===== src/rtl/execute_stage.sv =====
`default_nettype none
// =============================================================================
// execute_stage : MIPS EX stage - operand forwarding, ALU, iterative MUL/DIV
//                 unit owning HI/LO, and the EX/MEM pipeline register.
// Revision      : 1.0
// =============================================================================
module execute_stage #(
  parameter int MD_CYCLES = 32
) (
  input  logic        clk,
  input  logic        reset,
  input  logic        id_ex_valid,
  input  logic        reg_wr_en,
  input  logic        mem_wr_en,
  input  logic        mem_to_reg_wr,
  input  logic [4:0]  reg_wr_addr,
  input  logic [4:0]  alu_op,
  input  logic        alu_src,
  input  logic [31:0] rs_data,
  input  logic [31:0] rt_data,
  input  logic [31:0] imm,
  input  logic [4:0]  shamt,
  input  logic [1:0]  fwd_a_sel,
  input  logic [1:0]  fwd_b_sel,
  input  logic [31:0] ex_mem_fwd_data,
  input  logic [31:0] wb_fwd_data,
  output logic        ex_mem_reg_wr_en,
  output logic        ex_mem_mem_wr_en,
  output logic        ex_mem_mem_to_reg_wr,
  output logic [4:0]  ex_mem_reg_wr_addr,
  output logic [31:0] ex_mem_alu_result,
  output logic [31:0] ex_mem_mem_wr_data,
  output logic        ex_stall
);

  localparam logic [4:0] OP_ADD   = 5'd0;
  localparam logic [4:0] OP_SUB   = 5'd1;
  localparam logic [4:0] OP_AND   = 5'd2;
  localparam logic [4:0] OP_OR    = 5'd3;
  localparam logic [4:0] OP_XOR   = 5'd4;
  localparam logic [4:0] OP_NOR   = 5'd5;
  localparam logic [4:0] OP_SLT   = 5'd6;
  localparam logic [4:0] OP_SLTU  = 5'd7;
  localparam logic [4:0] OP_SLL   = 5'd8;
  localparam logic [4:0] OP_SRL   = 5'd9;
  localparam logic [4:0] OP_SRA   = 5'd10;
  localparam logic [4:0] OP_LUI   = 5'd11;
  localparam logic [4:0] OP_MULT  = 5'd12;
  localparam logic [4:0] OP_MULTU = 5'd13;
  localparam logic [4:0] OP_DIV   = 5'd14;
  localparam logic [4:0] OP_DIVU  = 5'd15;
  localparam logic [4:0] OP_MFHI  = 5'd16;
  localparam logic [4:0] OP_MFLO  = 5'd17;
  localparam logic [4:0] OP_MTHI  = 5'd18;
  localparam logic [4:0] OP_MTLO  = 5'd19;

  localparam logic [5:0] LAST_ITER = 6'(MD_CYCLES - 1);

  typedef enum logic [1:0] {
    MD_IDLE = 2'd0,
    MD_RUN  = 2'd1,
    MD_FIX  = 2'd2
  } md_state_e;

  md_state_e   state_q, state_d;
  logic [5:0]  cnt_q, cnt_d;
  logic [31:0] acc_hi_q, acc_hi_d;
  logic [31:0] acc_lo_q, acc_lo_d;
  logic [31:0] opnd_q, opnd_d;
  logic        is_div_q, is_div_d;
  logic        neg_q, neg_d;
  logic        rem_neg_q, rem_neg_d;
  logic        div_zero_q, div_zero_d;
  logic [31:0] hi_q, hi_d;
  logic [31:0] lo_q, lo_d;

  logic [31:0] w_fa;
  logic [31:0] w_fb;
  logic [31:0] w_op_b;
  logic [31:0] w_alu_result;
  logic        w_hilo;
  logic        w_md_op;
  logic        w_signed_op;
  logic        w_advance;
  logic [31:0] w_abs_a;
  logic [31:0] w_abs_b;
  logic [32:0] w_sum;
  logic [32:0] w_shift;
  logic [32:0] w_diff;
  logic [63:0] w_prod;

  // Forwarding muxes: code 11 falls back to the register file value.
  always_comb begin
    case (fwd_a_sel)
      2'b01:   w_fa = ex_mem_fwd_data;
      2'b10:   w_fa = wb_fwd_data;
      default: w_fa = rs_data;
    endcase
    case (fwd_b_sel)
      2'b01:   w_fb = ex_mem_fwd_data;
      2'b10:   w_fb = wb_fwd_data;
      default: w_fb = rt_data;
    endcase
  end

  assign w_op_b      = alu_src ? imm : w_fb;
  assign w_hilo      = (alu_op >= OP_MULT) && (alu_op <= OP_MTLO);
  assign w_md_op     = (alu_op >= OP_MULT) && (alu_op <= OP_DIVU);
  assign w_signed_op = (alu_op == OP_MULT) || (alu_op == OP_DIV);
  assign w_abs_a     = (w_signed_op && w_fa[31]) ? -w_fa : w_fa;
  assign w_abs_b     = (w_signed_op && w_fb[31]) ? -w_fb : w_fb;

  assign ex_stall  = id_ex_valid && w_hilo && (state_q != MD_IDLE);
  assign w_advance = id_ex_valid && !ex_stall;

  always_comb begin
    w_alu_result = '0;
    case (alu_op)
      OP_ADD:  w_alu_result = w_fa + w_op_b;
      OP_SUB:  w_alu_result = w_fa - w_op_b;
      OP_AND:  w_alu_result = w_fa & w_op_b;
      OP_OR:   w_alu_result = w_fa | w_op_b;
      OP_XOR:  w_alu_result = w_fa ^ w_op_b;
      OP_NOR:  w_alu_result = ~(w_fa | w_op_b);
      OP_SLT:  w_alu_result = {31'b0, $signed(w_fa) < $signed(w_op_b)};
      OP_SLTU: w_alu_result = {31'b0, w_fa < w_op_b};
      OP_SLL:  w_alu_result = w_fb << shamt;
      OP_SRL:  w_alu_result = w_fb >> shamt;
      OP_SRA:  w_alu_result = $signed(w_fb) >>> shamt;
      OP_LUI:  w_alu_result = {imm[15:0], 16'h0000};
      OP_MFHI: w_alu_result = hi_q;
      OP_MFLO: w_alu_result = lo_q;
      default: w_alu_result = '0;
    endcase
  end

  // EX/MEM register: bubbles clear only the control fields.
  always_ff @(posedge clk) begin
    if (!reset) begin
      ex_mem_reg_wr_en     <= 1'b0;
      ex_mem_mem_wr_en     <= 1'b0;
      ex_mem_mem_to_reg_wr <= 1'b0;
      ex_mem_reg_wr_addr   <= '0;
      ex_mem_alu_result    <= '0;
      ex_mem_mem_wr_data   <= '0;
    end else if (w_advance) begin
      ex_mem_reg_wr_en     <= reg_wr_en;
      ex_mem_mem_wr_en     <= mem_wr_en;
      ex_mem_mem_to_reg_wr <= mem_to_reg_wr;
      ex_mem_reg_wr_addr   <= reg_wr_addr;
      ex_mem_alu_result    <= w_alu_result;
      ex_mem_mem_wr_data   <= w_fb;
    end else begin
      ex_mem_reg_wr_en     <= 1'b0;
      ex_mem_mem_wr_en     <= 1'b0;
      ex_mem_mem_to_reg_wr <= 1'b0;
    end
  end

  always_ff @(posedge clk) begin
    if (!reset) begin
      state_q    <= MD_IDLE;
      cnt_q      <= '0;
      acc_hi_q   <= '0;
      acc_lo_q   <= '0;
      opnd_q     <= '0;
      is_div_q   <= 1'b0;
      neg_q      <= 1'b0;
      rem_neg_q  <= 1'b0;
      div_zero_q <= 1'b0;
      hi_q       <= '0;
      lo_q       <= '0;
    end else begin
      state_q    <= state_d;
      cnt_q      <= cnt_d;
      acc_hi_q   <= acc_hi_d;
      acc_lo_q   <= acc_lo_d;
      opnd_q     <= opnd_d;
      is_div_q   <= is_div_d;
      neg_q      <= neg_d;
      rem_neg_q  <= rem_neg_d;
      div_zero_q <= div_zero_d;
      hi_q       <= hi_d;
      lo_q       <= lo_d;
    end
  end

  // Unsigned core on magnitudes; acc_hi holds the partial product or the
  // running remainder, acc_lo the multiplier or the quotient being built.
  always_comb begin
    state_d    = state_q;
    cnt_d      = cnt_q;
    acc_hi_d   = acc_hi_q;
    acc_lo_d   = acc_lo_q;
    opnd_d     = opnd_q;
    is_div_d   = is_div_q;
    neg_d      = neg_q;
    rem_neg_d  = rem_neg_q;
    div_zero_d = div_zero_q;
    hi_d       = hi_q;
    lo_d       = lo_q;
    w_sum      = '0;
    w_shift    = '0;
    w_diff     = '0;
    w_prod     = '0;
    case (state_q)
      MD_IDLE: begin
        if (w_advance && w_md_op) begin
          state_d    = MD_RUN;
          cnt_d      = '0;
          acc_hi_d   = '0;
          acc_lo_d   = w_abs_a;
          opnd_d     = w_abs_b;
          is_div_d   = (alu_op == OP_DIV) || (alu_op == OP_DIVU);
          neg_d      = w_signed_op && (w_fa[31] ^ w_fb[31]);
          rem_neg_d  = w_signed_op && w_fa[31];
          div_zero_d = (w_fb == 32'd0);
        end else if (w_advance && (alu_op == OP_MTHI)) begin
          hi_d = w_fa;
        end else if (w_advance && (alu_op == OP_MTLO)) begin
          lo_d = w_fa;
        end
      end
      MD_RUN: begin
        if (is_div_q) begin
          w_shift = {acc_hi_q, acc_lo_q[31]};
          w_diff  = w_shift - {1'b0, opnd_q};
          if (!w_diff[32]) begin
            acc_hi_d = w_diff[31:0];
            acc_lo_d = {acc_lo_q[30:0], 1'b1};
          end else begin
            acc_hi_d = w_shift[31:0];
            acc_lo_d = {acc_lo_q[30:0], 1'b0};
          end
        end else begin
          w_sum    = {1'b0, acc_hi_q} + (acc_lo_q[0] ? {1'b0, opnd_q} : 33'd0);
          acc_hi_d = w_sum[32:1];
          acc_lo_d = {w_sum[0], acc_lo_q[31:1]};
        end
        cnt_d = cnt_q + 6'd1;
        if (cnt_q == LAST_ITER) begin
          state_d = MD_FIX;
        end
      end
      MD_FIX: begin
        if (is_div_q) begin
          lo_d = div_zero_q ? 32'hFFFF_FFFF : (neg_q ? -acc_lo_q : acc_lo_q);
          hi_d = rem_neg_q ? -acc_hi_q : acc_hi_q;
        end else begin
          w_prod = {acc_hi_q, acc_lo_q};
          if (neg_q) begin
            w_prod = -w_prod;
          end
          hi_d = w_prod[63:32];
          lo_d = w_prod[31:0];
        end
        state_d = MD_IDLE;
      end
      default: state_d = MD_IDLE;
    endcase
  end

endmodule
`default_nettype wire


===== config.mk =====
export PLATFORM = asap7
export DESIGN_NAME = execute_stage
export DESIGN_NICKNAME = d
export VERILOG_FILES = /design/src/rtl/execute_stage.sv
export SDC_FILE = /design/constraint.sdc
export NUM_CORES = 2
export LEC_CHECK = 0
export ABC_AREA = 1
export BUFFER_PORTS_ARGS = -buffer_cell BUFx3_ASAP7_75t_R
export CAP_MARGIN = 20
export CORE_MARGIN = 2
export CORE_UTILIZATION = 36
export CORNER = WC
export DETAILED_ROUTE_END_ITERATION = 16
export SYNTH_ARGS = -nofsm -noshare
export SYNTH_HDL_FRONTEND = slang
export SYNTH_SLANG_ARGS = --single-unit

===== constraint.sdc =====
# times in ps, capacitances in fF
create_clock -name clk -period 890 [get_ports clk]
set_input_delay 89 -clock clk [delete_from_list [all_inputs] [get_ports clk]]
set_output_delay 89 -clock clk [all_outputs]
set_load 1 [all_outputs]

; After elaboration in Yosys (flattened, before gate mapping)
; Index checks and enable logic that the tools add are counted.
[classes]
n_lt_le_gt_ge = 5
shifts = 3
add_sub_neg = 10
n_eq_ne = 31
n_bitwise = 5
n_reduce_logical = 26
n_mux = 33
[ops]
columns = operator, n
row1 = $mux W32, 19
row2 = $pmux W32 S14, 1
row3 = $pmux W32 S2, 6
row4 = $neg A32 Y32, 4
row5 = $lt A32 B32 Y1, 2
row6 = $mux W64, 1
row7 = $neg A64 Y64, 1
row8 = $eq A5 B4 Y1 const B, 7
row9 = $add A32 B32 Y33, 1
row10 = $sub A33 B32 Y33, 1
row11 = $add A32 B32 Y32, 1
row12 = $and A32 B32 Y32, 1
row13 = $logic_not A32 Y1, 1
row14 = $not A32 Y32, 1
row15 = $or A32 B32 Y32, 1
row16 = $shl A32 B5 Y32, 1
row17 = $shr A32 B5 Y32, 1
row18 = $sshr A32 B5 Y32, 1
row19 = $sub A32 B32 Y32, 1
row20 = $xor A32 B32 Y32, 1
row21 = $eq A5 B3 Y1 const B, 4
row22 = $eq A5 B5 Y1 const B, 4
row23 = $ne A2 B2 Y1 const B, 6
row24 = $pmux W6 S2, 1
row25 = 23 further kinds, 45
[word_totals]
ff_bits = 244
wordCells = 130
inputBits = 186

; Logic depth before layout (Yosys ltp)
[logic_depth]
word_depth = 11
mapped_depth = 20
ltp_nobuf = 18

; Worst setup path after synthesis
; Ideal clock, no wire load.
[synth_path]
kind = in2reg
startpoint = input port fwd_b_sel[0]
endpoint = register ex_mem_alu_result[22]
setup_time_ps = 30.0
path_slack_ps = 180.9
t_arrival_ps = 679.1
stages = 20
required_ps = 860.0
cell_sequence = BUFx6f XOR2x2 BUFx12f NOR2x2 INVx1 NAND2x2 NAND2x1 AOI21x1 FAx1 INVx1 NAND2x1 OAI21x1 AOI21x1 INVx1 NAND2x1 NAND2x1 AOI21x1 OR2x2 NAND2x1 AOI21x1
[synth_via]
elab_chain_cells = 6
word_cells_on_any_way = 14
cone_classes = 2 x add/sub / 2 x eq/ne / 3 x shift / 3 x mux / 4 x bitwise
[synth_lines]
columns = item, line
row1 = "start, declared", 24  ; input logic [1:0] fwd_b_sel,
row2 = $eq A2 B2 Y1 or $eq A2 B1 Y1 (tied branches), 99  ; case (fwd_b_sel)
row3 = $pmux W32 S2 *, 99
row4 = "parallel branches: the longest is 3 deep, another holds $sub A32 B32 Y32", --
row5 = $pmux W32 S14 *, 118  ; case (alu_op)
row6 = "end signal, assigned", 151  ; ex_mem_alu_result <= w_alu_result;
row7 = "end, declared", 31  ; output logic [31:0] ex_mem_alu_result,
; Mark *: on every way between the ends.
; A chain may end at the register's enable or synchronous reset.

; Worst setup path after layout
[layout_path]
startpoint = register acc_lo_q[31]
endpoint = register acc_hi_q[6]
[layout_via]
elab_chain_cells = 4
[layout_lines]
columns = item, line
row1 = "start, declared", 68  ; logic [31:0] acc_lo_q, acc_lo_d;
row2 = "start signal, assigned", 177  ; acc_lo_q <= acc_lo_d;
row3 = $sub A33 B32 Y33, 227  ; w_diff = w_shift - {1'b0, opnd_q};
row4 = $mux W32, 228  ; if (!w_diff[32]) begin
row5 = $mux W32, 225  ; if (is_div_q) begin
row6 = $pmux W32 S2, 206  ; case (state_q)
row7 = "end signal, assigned", 176  ; acc_hi_q <= acc_hi_d;
row8 = "end, declared", 67  ; logic [31:0] acc_hi_q, acc_hi_d;
; No other way between the ends.

==> impl_metrics.yaml <==
run_status:
  outcome: "complete, no violations"
timing:
  setup_viol: 0
  worst_pin_slew_ps: 297.4
  rsz0062_at_grt: "no"
  period_share_pct: 92.26
  clock-skew-final_ps: 15.68
  hold_viol_final: 0
  report.final.slew_viol_count: 0
  fin_setup_tns_ps: 0
  fmax_mhz: 1218
  finalCriticalPeriod_ps: 821.1
  fin_hold_ws_ps: 9.924
  relSlewSlack_pct: 7.055
layout:
  final_area_sq_um: 569.8
  drive_above_1_share_pct: 25.72
  nNetsFinal: 5502
  areaGrowthSynthToFinish_pct: 5.189
  post-route-util_pct: 38.12
  fillCellCount: 7878
  diodes: 0
yosys:
  ys_types: 46
  syn-num-nets: 5391
  yosysTopAreaCellShare_pct: 13.13
  syn_inst: 5200
  synth_ff_type: "DFFHQNx1"
  ys_async_sr_fraction_pct: 0
  ys_ff_latch: 244
  synth.avg_cell_area_sq_um: 0.1042
  ys_top_cells_by_area: "DFFHQNx1 (13%), AOI21x1 (10%), NAND2x1 (9.0%), OAI21x1 (8.8%), AO21x1 (8.4%)"
  synth_top_area_cell: "DFFHQNx1"
  syn_area_sq_um: 541.7
  synth_warnings: 1
  ys_seq_area_share_pct: 13.13
placed_design:
  post-dp-hpwl_microns: 17310
  port_buffers: 258
  place.gp.congestion: 0.7049
  placedInstanceArea_sq_um: 561.4
detailed_routing:
  wl_microns: 20800
  vias: 49010
  wl_per_cell_microns: 3.662
  wl_m4_microns: 2993
  via_per_inst: 8.628
  drtIter0Drc: 775
  drtAntennaViolNets: 0
  detail_route.first_pass.iterations: 5
  wl_m3_microns: 9654
  drcViolationCount: 0
  wl_m2_microns: 7017
min_path:
  min_path_type: "input pin to flip-flop"
cts:
  clockBufferDepth: 3
  cts_buffers: 19
  cts_setup_buffers: 0
  cts_max_level: 1
  clock-sinks: 244
  cts_tree: "done"
  clockRootBuffer: "BUFx8"
  cts_resized: 0
  clk_pin_slew_ps: 25
  clk_latency_ps: 140
setup_path:
  path_max_fanout: 17
  worstPathRequired_ps: 1001
  critical_path_class: "flip-flop to flip-flop"
  setup.worst_path.end_class: "flip-flop"
  path_cells: "INVx1, NOR2x1, FAx1, INVx1, NOR2x1, OA21x2, AOI21x1, INVx1, NAND2x1, AOI21x1, OAI21x1, NAND3x1, NAND2x1, BUFx6f, OA21x2, AOI21x1, OAI21x1"
  cp.arrival_ps: 932
  slowest_stage: "DFFHQNx1"
  cp-start-kind: "flip-flop"
  cpPeakStageDelay_ps: 108
global_route:
  track_usage_pct: 12.94
  grt_pass1_wl_microns: 28450
  gr-total-overflow: 0
  grt_max_degree: 66
  grt_pass1_vias: 41420
floorplanning:
  dieHeight_microns: 42.79
  die_area_sq_um: 1831
  core_region_area_sq_um: 1495
  initial_core_util_pct: 36.24
  die_w_microns: 42.79
  ioPinCount: 259
  num_rows: 143
run:
  drv_cap: 0
pwr:
  p_total_mw: 1.085
  power.density_nw_per_um2: 1903
  leakage_nw: 7109
  ir_worst_vdd_uv: 1133
[cells in the mapped netlist, types with 16 or more instances]
master / n
AND3x1: 183
NAND3x1: 91
OR3x1: 85
NAND2x2: 40
OA211x2: 22
AOI221x1: 30
BUFx2: 269
NOR2x1: 486
XOR2x2: 82
XNOR2x2: 44
AND4x1: 37
AO21x1: 518
INVx1: 655
OR2x2: 39
AND2x2: 293
DFFHQNx1: 244
NAND2x1: 556
NOR3x1: 25
OAI21x1: 409
OA21x2: 326
OAI22x1: 27
AOI22x1: 70
BUFx3: 16
AOI211x1: 25
NOR2x2: 24
INVx2: 28
AOI21x1: 480
[registers in the layout, indices dropped and copies added, names as in the netlist]
name / count
acc_hi_q: 32
acc_lo_q: 32
cnt_q: 6
div_zero_q: 1
ex_mem_alu_result: 32
ex_mem_mem_to_reg_wr: 1
ex_mem_mem_wr_data: 32
ex_mem_mem_wr_en: 1
ex_mem_reg_wr_addr: 5
ex_mem_reg_wr_en: 1
hi_q: 32
is_div_q: 1
lo_q: 32
neg_q: 1
opnd_q: 32
rem_neg_q: 1
state_q: 2
[where the power goes]
part | switching, mW | total, mW | internal [mW]
clock | 0.117 | 0.239 | 0.122
combinational | 0.359 | 0.564 | 0.199
sequential | 0.0107 | 0.281 | 0.269
[layer usage]
metal | share of wire (%) | global-route usage (%)
M7 | 0.096 | 0.1079
M6 | 0.038 | 0.01325
M5 | 5.3 | 4.151
M4 | 14 | 5.465
M3 | 46 | 25.61
M2 | 34 | 27.79
[kinds of logic after synthesis]
group,Yosys count,share of synthesized area (%)
flops,244,13.13
buf+inv,988,10.05
compound gates,1941,39.53
simple gates,1887,33.15
xor+xnor,126,3.730
fa+ha+maj,14,0.4064
[cell type report]
cell class / count / area [sq um] / area share [%]
clock buffer: 24 / 6.371 / 1.118
timing repair buffer: 387 / 33.17 / 5.821
tap: 358 / 10.44 / 1.832
multi-input combinational: 3968 / 416.2 / 73.03
inverter: 691 / 31.39 / 5.509
sequential: 244 / 71.21 / 12.50
clock inverter: 8 / 1.094 / 0.1919
[path summary, 6_finish.rpt]
check | from | to | slack [ps] | cells after the start
min reg2reg | ex_mem_mem_wr_data[2]$_SDFFE_PN0P_ | ex_mem_mem_wr_data[2]$_SDFFE_PN0P_ | 79 | 1
min | reg_wr_addr[0] | ex_mem_reg_wr_addr[0]$_SDFFE_PN0P_ | 10 | 3
max | acc_lo_q[31]$_SDFFE_PN0P_ | acc_hi_q[6]$_SDFFE_PN0P_ | 69 | 17
max reg2reg | acc_lo_q[31]$_SDFFE_PN0P_ | acc_hi_q[6]$_SDFFE_PN0P_ | 69 | 17
[repair_timing]
action | 4_1_cts | 5_1_grt
hold buffers | 13 | 0
setup endpoints to repair | 0 | 0
endpoints found under the hold margin | 8 | 0
[per-stage QoR]
stage                     worst slack (ps)  instances
after floorplan                      180.9       5200
after global placement               49.70       5635
after detailed placement             41.09       5635
after CTS                            78.60       5680
after global routing                 33.18       5680
final                                68.86       5680
[placed cells by master (no fill, tap or decap), drive strengths merged, types with 11 or more instances in the layout]
master / instances
XNOR2: 44
OAI21: 409
AND4: 37
NOR2: 510
OA211: 22
OR2: 39
OR3: 85
AO21: 518
NAND3: 97
AND2: 295
INV: 698
AOI22: 70
DFFHQN: 244
AOI221: 30
NOR3: 25
OAI22: 27
NAND2: 596
OA21: 326
AOI211: 25
BUF: 411
AOI21: 480
OR4: 11
AND3: 183
XOR2: 82
[critical path, delay by kind of cell, from the launching register on]
family	cells	cell delay, ps
compound gates	7	240
simple gates	5	228
buf+inv	4	171
flops	1	108
fa+ha+maj	1	34
No activity file was read; power rests on OpenSTA's default activity.
